File: config.mk
export PLATFORM = ihp-sg13g2
export DESIGN_NAME = mem_port_arbiter_flat
export DESIGN_NICKNAME = d
export VERILOG_FILES = /design/src/rtl/mem_port_arbiter_if.sv /design/src/rtl/mem_port_arbiter.sv /design/src/flat_wrapper.sv
export SDC_FILE = /design/constraint.sdc
export NUM_CORES = 1
export LEC_CHECK = 0
export BUFFER_PORTS_ARGS = -buffer_cell sg13g2_buf_2
export CORE_MARGIN = 22
export CORE_UTILIZATION = 34
export DETAILED_ROUTE_END_ITERATION = 7
export PLACE_DENSITY = 0.89
export SYNTH_ARGS = -nofsm -noshare
export SYNTH_HDL_FRONTEND = slang
export SYNTH_SLANG_ARGS = --single-unit
File: constraint.sdc
create_clock -name clk -period 1.5 [get_ports clk]
set_clock_uncertainty 0.1 [all_clocks]
set_input_delay 0.3 -clock clk [delete_from_list [all_inputs] [get_ports clk]]
set_output_delay 0.3 -clock clk [all_outputs]
set_load 0.005 [all_outputs]
File: src/rtl/mem_port_arbiter_if.sv
// mem_port_arbiter_if
//   Bundles the two CPU-side masters (M0 fetch, M1 load/store), the shared
//   Avalon-MM memory command/response, and the current-owner indication.
//   modport slave  : arbiter view (consumes i_*, drives o_*)
//   modport master : environment view (drives i_*, observes o_*)
// Ports (signals):
//   i_m0_addr/read/burstcount, o_m0_waitrequest/readdata/readdatavalid
//   i_m1_addr/read/write/writedata/byteenable,
//   o_m1_waitrequest/readdata/readdatavalid
//   o_addr/read/write/writedata/byteenable/burstcount (memory command)
//   i_waitrequest/readdata/readdatavalid (memory response)
//   o_owner (one-hot {M1,M0}, 00 when idle)
interface mem_port_arbiter_if #(
    parameter int P_ADDR_BITS  = 32,
    parameter int P_DATA_BITS  = 32,
    parameter int P_BURST_BITS = 8
);
    logic [P_ADDR_BITS-1:0]   i_m0_addr;
    logic                     i_m0_read;
    logic [P_BURST_BITS-1:0]  i_m0_burstcount;
    logic                     o_m0_waitrequest;
    logic [P_DATA_BITS-1:0]   o_m0_readdata;
    logic                     o_m0_readdatavalid;

    logic [P_ADDR_BITS-1:0]   i_m1_addr;
    logic                     i_m1_read;
    logic                     i_m1_write;
    logic [P_DATA_BITS-1:0]   i_m1_writedata;
    logic [P_DATA_BITS/8-1:0] i_m1_byteenable;
    logic                     o_m1_waitrequest;
    logic [P_DATA_BITS-1:0]   o_m1_readdata;
    logic                     o_m1_readdatavalid;

    logic [P_ADDR_BITS-1:0]   o_addr;
    logic                     o_read;
    logic                     o_write;
    logic [P_DATA_BITS-1:0]   o_writedata;
    logic [P_DATA_BITS/8-1:0] o_byteenable;
    logic [P_BURST_BITS-1:0]  o_burstcount;
    logic                     i_waitrequest;
    logic [P_DATA_BITS-1:0]   i_readdata;
    logic                     i_readdatavalid;

    logic [1:0]               o_owner;

    modport slave (
        input  i_m0_addr, i_m0_read, i_m0_burstcount,
        output o_m0_waitrequest, o_m0_readdata, o_m0_readdatavalid,
        input  i_m1_addr, i_m1_read, i_m1_write, i_m1_writedata, i_m1_byteenable,
        output o_m1_waitrequest, o_m1_readdata, o_m1_readdatavalid,
        output o_addr, o_read, o_write, o_writedata, o_byteenable, o_burstcount,
        input  i_waitrequest, i_readdata, i_readdatavalid,
        output o_owner
    );

    modport master (
        output i_m0_addr, i_m0_read, i_m0_burstcount,
        input  o_m0_waitrequest, o_m0_readdata, o_m0_readdatavalid,
        output i_m1_addr, i_m1_read, i_m1_write, i_m1_writedata, i_m1_byteenable,
        input  o_m1_waitrequest, o_m1_readdata, o_m1_readdatavalid,
        input  o_addr, o_read, o_write, o_writedata, o_byteenable, o_burstcount,
        output i_waitrequest, i_readdata, i_readdatavalid,
        input  o_owner
    );
endinterface

File: src/rtl/mem_port_arbiter.sv
// mem_port_arbiter
//   Shares one Avalon-MM memory port between the instruction fetch master
//   (M0, read-only, bursting) and the load/store master (M1, single beat).
//   One transaction outstanding; the grant is held until a write is accepted
//   or every beat of a read burst has returned. Read data fans out to both
//   masters; readdatavalid goes only to the owner while in the data phase.
// Ports:
//   clk  - clock
//   rst  - asynchronous reset, active-high
//   bus  - mem_port_arbiter_if.slave (master requests, memory command and
//          response, o_owner)
// Configuration:
//   MEM_PORT_ARB_RR_EN defined  : round-robin on ties (master not served
//                                 last wins; first tie goes to M0)
//   MEM_PORT_ARB_RR_EN undefined: fixed priority, M1 beats M0
module mem_port_arbiter #(
    parameter int P_ADDR_BITS  = 32,
    parameter int P_DATA_BITS  = 32,
    parameter int P_BURST_BITS = 8
) (
    input  logic                clk,
    input  logic                rst,
    mem_port_arbiter_if.slave   bus
);
    typedef enum logic [1:0] {ST_IDLE, ST_GRANT, ST_RDWAIT} state_t;

    state_t                  state_q, state_d;
    logic [1:0]              owner_q, owner_d;
    logic [P_BURST_BITS-1:0] cnt_q,   cnt_d;

    logic                    m0_req, m1_req, pick_m1;
    logic                    cmd_rd, cmd_wr;
    logic [P_BURST_BITS-1:0] m0_burst;

    assign m0_req   = bus.i_m0_read;
    assign m1_req   = bus.i_m1_read | bus.i_m1_write;
    // A zero burstcount from the fetch unit is issued as a single beat.
    assign m0_burst = (bus.i_m0_burstcount == '0) ? P_BURST_BITS'(1) : bus.i_m0_burstcount;

`ifdef MEM_PORT_ARB_RR_EN
    logic last_m1_q;
    assign pick_m1 = m1_req & (~m0_req | ~last_m1_q);

    always_ff @(posedge clk or posedge rst) begin
        if (rst)
            last_m1_q <= 1'b1;
        else if (state_q == ST_IDLE && (m0_req | m1_req))
            last_m1_q <= pick_m1;
    end
`else
    assign pick_m1 = m1_req;
`endif

    always_ff @(posedge clk or posedge rst) begin
        if (rst) begin
            state_q <= ST_IDLE;
            owner_q <= '0;
            cnt_q   <= '0;
        end else begin
            state_q <= state_d;
            owner_q <= owner_d;
            cnt_q   <= cnt_d;
        end
    end

    assign bus.o_m0_readdata = bus.i_readdata;
    assign bus.o_m1_readdata = bus.i_readdata;
    assign bus.o_owner       = owner_q;

    always_comb begin
        state_d                = state_q;
        owner_d                = owner_q;
        cnt_d                  = cnt_q;
        cmd_rd                 = 1'b0;
        cmd_wr                 = 1'b0;
        bus.o_addr             = '0;
        bus.o_writedata        = '0;
        bus.o_byteenable       = '0;
        bus.o_burstcount       = P_BURST_BITS'(1);
        bus.o_m0_waitrequest   = 1'b1;
        bus.o_m1_waitrequest   = 1'b1;
        bus.o_m0_readdatavalid = 1'b0;
        bus.o_m1_readdatavalid = 1'b0;

        case (state_q)
            ST_IDLE: begin
                if (m0_req | m1_req) begin
                    state_d = ST_GRANT;
                    owner_d = pick_m1 ? 2'b10 : 2'b01;
                end
            end
            ST_GRANT: begin
                if (owner_q[1]) begin
                    cmd_rd               = bus.i_m1_read;
                    cmd_wr               = bus.i_m1_write;
                    bus.o_addr           = bus.i_m1_addr;
                    bus.o_writedata      = bus.i_m1_writedata;
                    bus.o_byteenable     = bus.i_m1_byteenable;
                    bus.o_m1_waitrequest = bus.i_waitrequest;
                end else begin
                    cmd_rd               = bus.i_m0_read;
                    bus.o_addr           = bus.i_m0_addr;
                    bus.o_burstcount     = m0_burst;
                    bus.o_m0_waitrequest = bus.i_waitrequest;
                end
                if (!(cmd_rd | cmd_wr)) begin
                    // Owner withdrew before acceptance: nothing was issued.
                    state_d = ST_IDLE;
                    owner_d = '0;
                end else if (!bus.i_waitrequest) begin
                    if (cmd_wr) begin
                        state_d = ST_IDLE;
                        owner_d = '0;
                    end else begin
                        state_d = ST_RDWAIT;
                        cnt_d   = owner_q[1] ? P_BURST_BITS'(1) : m0_burst;
                    end
                end
            end
            ST_RDWAIT: begin
                bus.o_m0_readdatavalid = owner_q[0] & bus.i_readdatavalid;
                bus.o_m1_readdatavalid = owner_q[1] & bus.i_readdatavalid;
                if (bus.i_readdatavalid) begin
                    cnt_d = cnt_q - P_BURST_BITS'(1);
                    if (cnt_q == P_BURST_BITS'(1)) begin
                        state_d = ST_IDLE;
                        owner_d = '0;
                    end
                end
            end
            default: begin
                state_d = ST_IDLE;
                owner_d = '0;
            end
        endcase

        bus.o_read  = cmd_rd;
        bus.o_write = cmd_wr;
    end
endmodule

File: src/flat_wrapper.sv
// flat-port wrapper written by rule: the top's interface ports become plain ports
module mem_port_arbiter_flat 
#(
    parameter int P_ADDR_BITS  = 32,
    parameter int P_DATA_BITS  = 32,
    parameter int P_BURST_BITS = 8
)
  (clk, rst, bus_i_m0_addr, bus_i_m0_read, bus_i_m0_burstcount, bus_o_m0_waitrequest, bus_o_m0_readdata, bus_o_m0_readdatavalid, bus_i_m1_addr, bus_i_m1_read, bus_i_m1_write, bus_i_m1_writedata, bus_i_m1_byteenable, bus_o_m1_waitrequest, bus_o_m1_readdata, bus_o_m1_readdatavalid, bus_o_addr, bus_o_read, bus_o_write, bus_o_writedata, bus_o_byteenable, bus_o_burstcount, bus_i_waitrequest, bus_i_readdata, bus_i_readdatavalid, bus_o_owner);
  mem_port_arbiter_if #(.P_ADDR_BITS(P_ADDR_BITS), .P_DATA_BITS(P_DATA_BITS), .P_BURST_BITS(P_BURST_BITS)) bus_i ();
  input  logic clk;
  input  logic rst;
  input wire logic [$bits(bus_i.i_m0_addr)-1:0] bus_i_m0_addr;
  input wire logic [$bits(bus_i.i_m0_read)-1:0] bus_i_m0_read;
  input wire logic [$bits(bus_i.i_m0_burstcount)-1:0] bus_i_m0_burstcount;
  output wire logic [$bits(bus_i.o_m0_waitrequest)-1:0] bus_o_m0_waitrequest;
  output wire logic [$bits(bus_i.o_m0_readdata)-1:0] bus_o_m0_readdata;
  output wire logic [$bits(bus_i.o_m0_readdatavalid)-1:0] bus_o_m0_readdatavalid;
  input wire logic [$bits(bus_i.i_m1_addr)-1:0] bus_i_m1_addr;
  input wire logic [$bits(bus_i.i_m1_read)-1:0] bus_i_m1_read;
  input wire logic [$bits(bus_i.i_m1_write)-1:0] bus_i_m1_write;
  input wire logic [$bits(bus_i.i_m1_writedata)-1:0] bus_i_m1_writedata;
  input wire logic [$bits(bus_i.i_m1_byteenable)-1:0] bus_i_m1_byteenable;
  output wire logic [$bits(bus_i.o_m1_waitrequest)-1:0] bus_o_m1_waitrequest;
  output wire logic [$bits(bus_i.o_m1_readdata)-1:0] bus_o_m1_readdata;
  output wire logic [$bits(bus_i.o_m1_readdatavalid)-1:0] bus_o_m1_readdatavalid;
  output wire logic [$bits(bus_i.o_addr)-1:0] bus_o_addr;
  output wire logic [$bits(bus_i.o_read)-1:0] bus_o_read;
  output wire logic [$bits(bus_i.o_write)-1:0] bus_o_write;
  output wire logic [$bits(bus_i.o_writedata)-1:0] bus_o_writedata;
  output wire logic [$bits(bus_i.o_byteenable)-1:0] bus_o_byteenable;
  output wire logic [$bits(bus_i.o_burstcount)-1:0] bus_o_burstcount;
  input wire logic [$bits(bus_i.i_waitrequest)-1:0] bus_i_waitrequest;
  input wire logic [$bits(bus_i.i_readdata)-1:0] bus_i_readdata;
  input wire logic [$bits(bus_i.i_readdatavalid)-1:0] bus_i_readdatavalid;
  output wire logic [$bits(bus_i.o_owner)-1:0] bus_o_owner;
  assign bus_i.i_m0_addr = bus_i_m0_addr;
  assign bus_i.i_m0_read = bus_i_m0_read;
  assign bus_i.i_m0_burstcount = bus_i_m0_burstcount;
  assign bus_o_m0_waitrequest = bus_i.o_m0_waitrequest;
  assign bus_o_m0_readdata = bus_i.o_m0_readdata;
  assign bus_o_m0_readdatavalid = bus_i.o_m0_readdatavalid;
  assign bus_i.i_m1_addr = bus_i_m1_addr;
  assign bus_i.i_m1_read = bus_i_m1_read;
  assign bus_i.i_m1_write = bus_i_m1_write;
  assign bus_i.i_m1_writedata = bus_i_m1_writedata;
  assign bus_i.i_m1_byteenable = bus_i_m1_byteenable;
  assign bus_o_m1_waitrequest = bus_i.o_m1_waitrequest;
  assign bus_o_m1_readdata = bus_i.o_m1_readdata;
  assign bus_o_m1_readdatavalid = bus_i.o_m1_readdatavalid;
  assign bus_o_addr = bus_i.o_addr;
  assign bus_o_read = bus_i.o_read;
  assign bus_o_write = bus_i.o_write;
  assign bus_o_writedata = bus_i.o_writedata;
  assign bus_o_byteenable = bus_i.o_byteenable;
  assign bus_o_burstcount = bus_i.o_burstcount;
  assign bus_i.i_waitrequest = bus_i_waitrequest;
  assign bus_i.i_readdata = bus_i_readdata;
  assign bus_i.i_readdatavalid = bus_i_readdatavalid;
  assign bus_o_owner = bus_i.o_owner;
  mem_port_arbiter #(.P_ADDR_BITS(P_ADDR_BITS), .P_DATA_BITS(P_DATA_BITS), .P_BURST_BITS(P_BURST_BITS)) u_core (.clk(clk), .rst(rst), .bus(bus_i));
endmodule
# Word-level counts from Yosys, hierarchy flattened
# Index checks and enable logic that the tools add are counted.
[word_totals] romBits=0 latchBits=0 memories=0 output_inout_bits=148 wordCells=65 regBits=12 mem_bits_rw=0
[op_classes] n_addsub=1 div_mod_pow=0 n_mux=39 multipliers=0 reduce_logical=6 n_shift=0 eq_ne=11 n_lt_le_gt_ge=0 bitwise_logic=5
[ops] operator="$mux W32" count=4
[ops] operator="$mux W8" count=7
[ops] operator="$mux W2" count=11
[ops] operator="$pmux W8 S2" count=1
[ops] operator="$mux W1" count=12
[ops] operator="$pmux W2 S3" count=2
[ops] operator="$reduce_and A5 Y1" count=2
[ops] operator="$eq A8 B1 Y1 const B" count=1
[ops] operator="$logic_not A8 Y1" count=1
[ops] operator="$mux W4" count=2
[ops] operator="$sub A8 B1 Y8 const B" count=1
[ops] operator="$ne A2 B1 Y1 const B" count=3
[ops] operator="$ne A2 B2 Y1 const B" count=3
[ops] operator="$reduce_and A4 Y1" count=1
[ops] operator="$ne A3 B2 Y1 const B" count=1
[ops] operator="$ne A3 B3 Y1 const B" count=1
[ops] operator="$or A1 B1 Y1" count=3
[ops] operator="$and A1 B1 Y1" count=2
[ops] operator="$eq A2 B1 Y1 const B" count=1
[ops] operator="$eq A2 B2 Y1 const B" count=1
[ops] operator="$logic_not A2 Y1" count=1
[ops] operator="$reduce_bool A2 Y1" count=1

# Depth between registers and ports, before layout
# Gate-level depths: netlist (run 1).
[depth] ltp_word=7 mapped_depth=8 depth_no_buf=5

# Worst setup path after synthesis (run 1)
# OpenSTA, ideal clock, no wires.
[synth_path] kind="reg2out" from="register u_core.state_q[0]" to="output port bus_o_writedata[10]" required_ps=1100 n_path_buf=2 path_stages_with_launch=6 path_slack_ps=302 t_arrival_ps=798 cell_sequence="dfrbpq_1 > nor2b_1 > and2_1 > buf_2 > buf_2 > and2_1"
[synth_between] elab_chain_cells=2
[synth_rtl] element="start: declaration" line="mem_port_arbiter.sv:27" text="state_t state_q, state_d;"
[synth_rtl] element="start signal: assignment" line="mem_port_arbiter.sv:60" text="state_q <= state_d;"
[synth_rtl] element="$eq A2 B1 Y1" line="mem_port_arbiter.sv:85" text="case (state_q)"
[synth_rtl] element="$mux W32" line="mem_port_arbiter.sv:85"
[synth_rtl] element="end: declaration" line="flat_wrapper.sv:29" text="output wire logic [$bits(bus_i.o_writedata)-1:0] bus_o_writedata;"
# Every way passes these cells.

# Worst setup path after layout (run 1)
[layout_path] from="register u_core.state_q[0]" to="output port bus_o_writedata[4]"
# The elaborated chain is that of the path after synthesis.

==> results.py, run 1 <==
metrics = {
    "worst_hold_path": {
        "hold_path_class": "reg2reg",
    },
    "route": {
        "drt-total-wl_mm": 13.3,
        "wl_metal3_mm": 6.41,
        "via_count": 2538,
        "drt.antenna.violating_nets": 0,
        "first_pass_iters": 4,
        "drc": 0,
        "routedWlPerCell_um": 27.8,
        "avgViaCountPerCell": 5.31,
        "drt-initial-drc-count": 98,
        "route.metal4.wl_um": 258,
        "wl_metal2_mm": 6.63,
    },
    "floorplanning": {
        "die_y_um": 142,
        "die-width_um": 142,
        "dieArea_sq_mm": 0.0202,
        "taps": 0,
        "pin_count": 295,
        "core-area_sq_mm": 0.00925,
        "core.rowCount": 25,
        "start_util_pct": 35.3,
    },
    "sta": {
        "max_freq_mhz": 693,
        "period_needed_ns": 1.44,
        "hold_viol": 0,
        "finalCritPeriodShare_pct": 96.2,
        "drv_slew": 0,
        "timing.setup.tns_ns": 0,
        "finalSetupViolCount": 0,
        "holdWs_ns": 0.210,
        "finalWorstSetupSlack_ns": 0.0575,
        "rsz0062_at_grt": "true",
        "drv_fanout": 0,
        "slew_headroom_pct": 89.0,
        "worst_pin_slew_ns": 0.277,
    },
    "synth": {
        "syn_nets": 470,
        "synth_comb_area_leader": "simple AND/OR/NAND/NOR gates",
        "ys_seq_area_share_pct": 18.0,
        "synth_xor_area_share_pct": 0,
        "synth_cell_types": 23,
        "synth_compound_area_share_pct": 18.8,
        "synth.area.mux_share_pct": 1.11,
        "yosys.area_share.simple_pct": 41.6,
        "yosysWarnings": 1,
        "ys_ff_latch": 12,
        "syn-cell-area_sq_mm": 0.00327,
        "postSynthAreaPerCell_sq_um": 10.1,
        "synth_cells": 323,
    },
    "global_routing": {
        "antenna_found_initial": 0,
        "grt_max_degree": 9,
        "grtUsageTotal_pct": 8.25,
        "grt_pass1_vias": 2465,
        "gr-total-overflow": 0,
        "grt_pass1_wl_mm": 18.2,
    },
    "place": {
        "portBuffers": 198,
        "pre_cts_ws_ns": 0.0493,
        "globalplace.congestion": 0.617,
        "hpwl_mm": 11.9,
        "dpl_cell_area_sq_mm": 0.00469,
    },
    "critical_path": {
        "r2r_end": "u_core.cnt_q[7]",
        "critPathLaunchType": "flip-flop",
        "critical_path_class": "reg2out",
        "setup.worst_path.end": "bus_o_writedata[4]",
        "r2r_cells": 7,
        "reg2reg_slack_ns": 0.23,
        "crit_start": "u_core.state_q[0]",
        "required_ns": 1.10,
        "critPathMaxFanout": 8,
        "worstReg2RegStart": "u_core.state_q[1]",
        "worstPathArrival_ns": 1.04,
        "critPathCaptureType": "primary output",
    },
    "power": {
        "leakage_nw": 307,
        "seqPwrFrac_pct": 22.6,
        "vdd.ir_drop.worst_uv": 8380,
        "combPwrFrac_pct": 73.2,
        "power.internal_mw": 1.93,
        "powerDensity_mw_per_mm2": 659,
        "p_sw_mw": 1.27,
        "p_clk_share_pct": 4.2,
        "p_sw_share_pct": 39.7,
    },
    "clock_tree": {
        "path_clk_slew_ns": 0.04,
        "cts.path.max_buffers": 2,
        "cts-root-buf": "buf_4",
        "cts_tree": "done",
        "hold_buffers": 0,
        "numClockSinks": 12,
        "clk_latency_ns": 0.17,
        "cts_buffers": 3,
        "htreeDepth": 1,
    },
    "final_layout": {
        "diodes": 0,
        "fin_area_sq_mm": 0.00486,
        "fill_cells": 572,
        "syn_to_final_growth_pct": 48.8,
        "layout_commonest_cell": "buf_2",
        "layout-drive-gt1-share_pct": 47.9,
        "multi_input_area_sq_mm": 0.00202,
        "final_nets": 627,
        "layout_common_cells": "buf_2, and2_1, a21oi_1, nand2_1, nand2b_1",
        "finish.utilization_pct": 52.5,
        "regArea_sq_um": 593,
    },
    "outcome": {
        "outcome": "finished, final reports clean",
    },
    "run": {
        "maxCapViolCount": 0,
    },
}
## stage by stage
step                power [mW]  std cells
global placement          2.82        471
global route              3.45        478
finish                    3.20        478
CTS                       3.07        475
floorplan                 1.90        323
detailed placement        2.89        471
## final cells by class
class	count	area share [%]
Sequential cell	12	12.2
Multi-Input combinational cell	223	41.7
Clock buffer	3	0.896
Timing Repair Buffer	236	44.8
Inverter	4	0.448
## cell families after synthesis
family          count (synthesis)
simple gates                  156
buf+inv                        88
compound gates                 65
flops                          12
mux                             2
## what timing repair did
| item | in CTS | in global routing |
|---|---|---|
| pin swaps | 0 | 1 |
| setup buffers | 1 | 3 |
| endpoints found under the setup margin | 40 | 56 |
| gates resized for setup | 7 | 21 |
## Yosys cell counts, drive strengths merged
cell type  count  area share [%]
a21o           2            0.78
a21oi         39              11
a22oi          7             2.3
and2          47              13
and3           2            0.78
buf           84              20
dfrbpq        12              18
inv            4            0.67
mux2           2             1.1
nand2         38             8.4
nand2b        37              10
nand3b         1            0.39
nand4          2            0.67
nor2          12             2.7
nor2b          6             1.7
nor3           4             1.1
nor4           5             1.7
o21ai         17             4.7
or4            2            0.89
## per-layer routing
layer	vias up	GRT usage, %	share of wire [%]
Metal5	-	0	0
Metal3	70	13.5	48
Metal1	1310	-	-
Metal4	0	0.212	1.9
Metal2	1158	20.1	50
## sequential cells by signal, summed over array words and instances, names as in the netlist
signal	count
u_core.state_q	2
u_core.bus.o_owner	2
u_core.cnt_q	8
## power groups by stage
| stage | sequential, mW | clock, mW | combinational, mW |
|---|---|---|---|
| floorplan | 0.686 | 0 | 1.21 |
| global placement | 0.711 | 0 | 2.11 |
| detailed placement | 0.715 | 0 | 2.18 |
| CTS | 0.716 | 0.140 | 2.21 |
| global route | 0.734 | 0.148 | 2.56 |
| finish | 0.722 | 0.136 | 2.34 |
## worst min-delay path by stage
stage	endpoint	slack, ns	depth (start not counted)	start
6_report	u_core.state_q[0]	0.21	1	u_core.state_q[1]
5_1_grt	u_core.state_q[0]	0.23	1	u_core.state_q[1]
4_1_cts	u_core.cnt_q[5]	0.23	2	u_core.cnt_q[5]
3_5_place_dp	u_core.cnt_q[5]	0.22	2	u_core.cnt_q[5]
3_3_place_gp	u_core.cnt_q[5]	0.21	2	u_core.cnt_q[5]
2_1_floorplan	u_core.cnt_q[5]	0.18	2	u_core.cnt_q[5]
## critical path, cell delays in order (launching register included)
cell	delay, ns
dfrbpq_2	0.23
nor2b_2	0.14
and2_2	0.16
buf_8	0.10
buf_8	0.07
and2_1	0.09
buf_2	0.08
Power figures use the tool's default switching activity.
==> inputs of run 2 (changes only) <==
--- a/config.mk
+++ b/config.mk
@@ -10,6 +10,7 @@
 export CORE_UTILIZATION = 34
 export DETAILED_ROUTE_END_ITERATION = 7
 export PLACE_DENSITY = 0.89
+export REMOVE_ABC_BUFFERS = 1
 export SYNTH_ARGS = -nofsm -noshare
 export SYNTH_HDL_FRONTEND = slang
 export SYNTH_SLANG_ARGS = --single-unit
==> run 2 against run 1 <==
Via count rose by 8.4%. Design area decreased by 0.75%. Routed wire length grew 21%. Critical path depth stayed put. Sequential share of layout area up 0.092 points. First-iteration DRC count grew 100%. Sequential cell count stayed put. Setup slack lost 0.0027 ns. Sequential power about the same. Clock-buffer cell count stayed put. Non-clock buffer count increased by 5. Critical path type unchanged. Largest power group unchanged.
==> results.py, run 2 (synthesis gave the netlist of run 1 again) <==
metrics = {
    "outcome": {
        "outcome": "finished, final reports clean",
    },
    "clock_tree": {
        "cts_buffers": 3,
        "hold_buffers": 0,
        "cts.path.max_buffers": 2,
        "numClockSinks": 12,
        "htreeDepth": 1,
        "cts-root-buf": "buf_4",
        "clk_latency_ns": 0.17,
        "cts_tree": "done",
        "path_clk_slew_ns": 0.04,
    },
    "sta": {
        "hold_viol": 0,
        "finalCritPeriodShare_pct": 96.3,
        "worst_pin_slew_ns": 0.321,
        "drv_fanout": 0,
        "finalWorstSetupSlack_ns": 0.0549,
        "period_needed_ns": 1.45,
        "drv_slew": 0,
        "slew_headroom_pct": 87.2,
        "finalSetupViolCount": 0,
        "max_freq_mhz": 692,
    },
    "route": {
        "drt.antenna.violating_nets": 0,
        "via_count": 2751,
        "drc": 0,
        "drt-initial-drc-count": 199,
        "drt-total-wl_mm": 16.0,
        "routedWlPerCell_um": 33.2,
        "first_pass_iters": 4,
        "avgViaCountPerCell": 5.70,
    },
    "power": {
        "leakage_nw": 304,
        "powerDensity_mw_per_mm2": 657,
        "vdd.ir_drop.worst_uv": 6380,
    },
    "place": {
        "dpl.cell_count": 471,
        "hpwl_mm": 14.2,
        "pre_cts_ws_ns": 0.0650,
        "portBuffers": 198,
        "globalplace.congestion": 0.609,
    },
    "floorplanning": {
        "taps": 0,
        "start_util_pct": 35.3,
        "dieArea_sq_mm": 0.0202,
        "core-area_sq_mm": 0.00925,
        "die_y_um": 142,
        "die-width_um": 142,
        "pin_count": 295,
        "core.rowCount": 25,
    },
    "global_routing": {
        "grt_pass1_vias": 2696,
        "grt_pass1_wl_mm": 20.8,
        "gr-total-overflow": 0,
        "antenna_found_initial": 0,
        "grtUsageTotal_pct": 9.79,
        "grt_max_degree": 9,
    },
    "critical_path": {
        "required_ns": 1.10,
        "critPathCaptureType": "primary output",
        "worstPathArrival_ns": 1.05,
        "critPathLaunchType": "flip-flop",
        "critical_path_class": "reg2out",
        "critPathMaxFanout": 7,
    },
    "worst_hold_path": {
        "hold_path_class": "reg2reg",
    },
    "final_layout": {
        "layout-drive-gt1-share_pct": 46.4,
        "final_nets": 632,
        "largest_reg_flops": 8,
        "diodes": 0,
        "stdcell_count": 483,
        "syn_to_final_growth_pct": 47.7,
        "layout_commonest_cell": "buf_2",
        "regMostFlops": "u_core.cnt_q",
        "layout_common_cells": "buf_2, and2_1, a21oi_1, nand2_1, nand2b_1",
    },
    "run": {
        "maxCapViolCount": 0,
    },
}
## run 2: cell count changes in the layout (fill, tap and decap cells not counted)
cell      previous run  this run
nor2_1              11        12
nor2_2               1         0
buf_2              212       213
nand2b_1            36        37
nand2b_2             1         0
buf_1               18        26
buf_8                4         0
## run 2: what timing repair did
action,CTS,global route
endpoints found under the setup margin,46,66
resized for setup,6,11
setup buffers,6,3
## run 2: worst max-delay path, stage by stage, from the launching register on
cell and delay (ns):
dfrbpq_2 0.22, nor2b_2 0.13, and2_2 0.12, buf_2 0.09
buf_1 0.11, and2_1 0.11, buf_2 0.09
## run 2: path summary, 6_finish.rpt
kind	depth (start not counted)	endpoint	start	slack (ns)
min in group asynchronous	2	u_core.bus.o_owner[1]	rst	0.40
worst min register to register	2	u_core.cnt_q[7]	u_core.cnt_q[7]	0.22
worst min-delay path	2	u_core.cnt_q[7]	u_core.cnt_q[7]	0.22
max in group asynchronous	3	u_core.cnt_q[2]	rst	0.68
worst max register to register	8	u_core.cnt_q[6]	u_core.state_q[1]	0.15
worst max-delay path	6	bus_o_writedata[28]	u_core.state_q[0]	0.05
## run 2: area by class of cell
type,count,area (sq um)
repair buffers,241,2150
clock buffers,3,43.5
multi-input cells,223,2020
inverters,4,21.8
fillers,591,4430
flip-flops and latches,12,593
## run 2: metal layers
metal,vias to the layer above,GRT usage [%],part of all wire [%],wire (um)
Metal5,-,3.08,7.6,1210
Metal2,1290,21.4,48,7710
Metal1,1318,-,-,-
Metal4,52,0,1.4,227
Metal3,91,15.0,43,6880
## run 2: per-stage QoR
step                total power, mW  setup TNS (ns)  hold slack, ns  util (%)  cell area (sq um)
detailed placement             2.89               0           0.207      50.5               4670
global route                   3.40       -0.000625           0.241      52.1               4820
finish                         3.17               0           0.220      52.1               4820
CTS                            3.11               0           0.221      51.6               4780
global placement               2.81               0           0.200      50.5               4670
floorplan                      1.79          -15.65           0.181         -               2620
## run 2: where the power goes
part | internal, mW | switching, mW | total [mW]
sequential | 0.623 | 0.101 | 0.724
clock | 0.0736 | 0.0658 | 0.140
combinational | 1.17 | 1.14 | 2.31
total | 1.87 | 1.30 | 3.17
==> inputs of run 3 (changes only) <==
--- a/config.mk
+++ b/config.mk
@@ -5,11 +5,11 @@
 export SDC_FILE = /design/constraint.sdc
 export NUM_CORES = 1
 export LEC_CHECK = 0
-export BUFFER_PORTS_ARGS = -buffer_cell sg13g2_buf_2
 export CORE_MARGIN = 22
-export CORE_UTILIZATION = 34
+export CORE_UTILIZATION = 45
 export DETAILED_ROUTE_END_ITERATION = 7
-export PLACE_DENSITY = 0.89
+export DONT_BUFFER_PORTS = 1
+export PLACE_DENSITY = 0.64
 export REMOVE_ABC_BUFFERS = 1
 export SYNTH_ARGS = -nofsm -noshare
 export SYNTH_HDL_FRONTEND = slang
==> run 3 against run 2 <==
Register-to-register slack got worse by 0.02 ns. Setup slack improved by 0.0073 ns. First-iteration DRC count decreased by 59%. Largest power group unchanged. Largest cell class is now multi-input combinational cells. Sequential power decreased by 3.9%.
==> results.py, run 3 (synthesis gave the netlist of run 1 again) <==
metrics = {
    "route": {
        "drc": 0,
        "wl_metal3_mm": 6.13,
        "drt.antenna.violating_nets": 0,
        "via_count": 1989,
        "routedWlPerCell_um": 46.9,
        "route.metal4.wl_um": 206,
        "wl_metal2_mm": 5.83,
        "drt-total-wl_mm": 13.2,
        "avgViaCountPerCell": 7.08,
        "drt-initial-drc-count": 82,
        "first_pass_iters": 4,
    },
    "outcome": {
        "outcome": "finished, final reports clean",
    },
    "final_layout": {
        "syn_to_final_growth_pct": -7.22,
        "layout_commonest_cell": "and2_1",
        "regMostFlops": "u_core.cnt_q",
        "largest_reg_flops": 8,
        "final_nets": 430,
        "diodes": 0,
        "layout_common_cells": "and2_1, nand2_1, a21oi_1, nand2b_1, buf_1",
        "fill_cells": 474,
        "layout-drive-gt1-share_pct": 6.41,
    },
    "floorplanning": {
        "core-area_sq_mm": 0.00707,
        "dieArea_sq_mm": 0.0167,
        "start_util_pct": 46.2,
        "die_y_um": 129,
        "pin_count": 295,
        "core.rowCount": 22,
        "die-width_um": 129,
        "taps": 0,
    },
    "sta": {
        "drv_fanout": 0,
        "finalSetupViolCount": 0,
        "holdWs_ns": 0.147,
        "hold_viol": 0,
        "worst_pin_slew_ns": 0.268,
        "max_freq_mhz": 695,
        "timing.setup.tns_ns": 0,
        "finalCritPeriodShare_pct": 95.9,
        "slew_headroom_pct": 89.3,
        "rsz0062_at_grt": "true",
        "drv_slew": 0,
        "period_needed_ns": 1.44,
    },
    "clock_tree": {
        "htreeDepth": 1,
        "clk_latency_ns": 0.18,
        "cts_buffers": 3,
        "cts-root-buf": "buf_4",
        "path_clk_slew_ns": 0.05,
        "numClockSinks": 12,
        "cts.path.max_buffers": 2,
        "cts_tree": "done",
    },
    "power": {
        "p_clk_share_pct": 5.8,
        "p_sw_mw": 1.10,
        "seqPwrFrac_pct": 27.5,
        "leakage_nw": 260,
        "p_sw_share_pct": 43.6,
        "powerDensity_mw_per_mm2": 834,
        "vdd.ir_drop.worst_uv": 6170,
        "power.internal_mw": 1.43,
        "combPwrFrac_pct": 66.7,
    },
    "run": {
        "maxCapViolCount": 0,
    },
    "global_routing": {
        "grt_max_degree": 9,
        "gr-total-overflow": 0,
        "grt_pass1_vias": 1890,
        "grtUsageTotal_pct": 9.56,
        "antenna_found_initial": 0,
        "grt_pass1_wl_mm": 16.3,
    },
    "critical_path": {
        "critPathLaunchType": "flip-flop",
        "worstPathArrival_ns": 1.04,
        "critPathMaxFanout": 8,
        "critPathCaptureType": "primary output",
        "required_ns": 1.10,
        "critical_path_class": "reg2out",
    },
    "place": {
        "globalplace.congestion": 0.572,
        "hpwl_mm": 11.7,
        "portBuffers": 0,
    },
    "worst_hold_path": {
        "hold_path_class": "in2reg",
    },
}
-- run 3: changes by cell type in the layout (fill, tap and decap cells not counted), sizes merged --
cell	change
buf	-202
-- run 3: layout make-up --
type	count	area [sq um]	area share, %
flip-flops and latches	12	590	19.5
repair buffers	39	348	11.5
clock buffers	3	43.5	1.44
multi-input cells	223	2030	66.9
inverters	4	21.8	0.719
-- run 3: worst max-delay path, stage by stage, from the launching register on --
cell and delay (ns):
dfrbpq_1 0.19, nor2b_2 0.12, and2_2 0.13, buf_8 0.08
buf_8 0.07, buf_8 0.07, buf_4 0.09, and2_1 0.11
-- run 3: per-stage QoR --
| stage | util [%] | setup WS [ns] | instances | power, mW | instance area (sq um) |
|---|---|---|---|---|---|
| finish | 42.9 | 0.0621 | 281 | 2.53 | 3030 |
| global route | 42.9 | -0.0143 | 281 | 2.74 | 3030 |
| CTS | 42.3 | 0.0196 | 279 | 2.50 | 2990 |
| detailed placement | 41.4 | 0.113 | 274 | 2.32 | 2920 |
| global placement | 41.4 | 0.140 | 274 | 2.30 | 2920 |
| floorplan | - | -0.457 | 239 | 1.79 | 2620 |
-- run 3: timing repair --
item / in CTS / in global routing
setup endpoints to repair: 26 / 36
resized for setup: 5 / 7
hold buffers: 0 / 0
setup buffers: 2 / 2
pin swaps: 0 / 1
-- run 3: metal layers --
| metal | GRT usage (%) | up-vias | part of all wire [%] |
|---|---|---|---|
| Metal5 | 2.91 | - | 7.6 |
| Metal4 | 0.204 | 56 | 1.6 |
| Metal3 | 16.7 | 76 | 47 |
| Metal2 | 18.2 | 945 | 44 |
| Metal1 | - | 912 | - |
-- run 3: final timing paths --
check                                  start  slack, ns                  end  cells after the start
setup / recovery           u_core.state_q[0]       0.06  bus_o_writedata[20]                      7
hold / removal                 bus_i_m0_read       0.15    u_core.state_q[0]                      2
setup reg to reg           u_core.state_q[0]       0.13      u_core.cnt_q[2]                      8
hold reg to reg            u_core.state_q[1]       0.19    u_core.state_q[0]                      1
max in group asynchronous                rst       0.75      u_core.cnt_q[5]                      2
min in group asynchronous                rst       0.24    u_core.state_q[1]                      1
-- run 3: power by group through the flow --
stage	combinational, mW	sequential (mW)	clock, mW
final	1.69	0.696	0.146
after global routing	1.87	0.709	0.160
after CTS	1.66	0.701	0.147
after detailed placement	1.62	0.703	0
after global placement	1.60	0.700	0
after floorplan	1.02	0.773	0
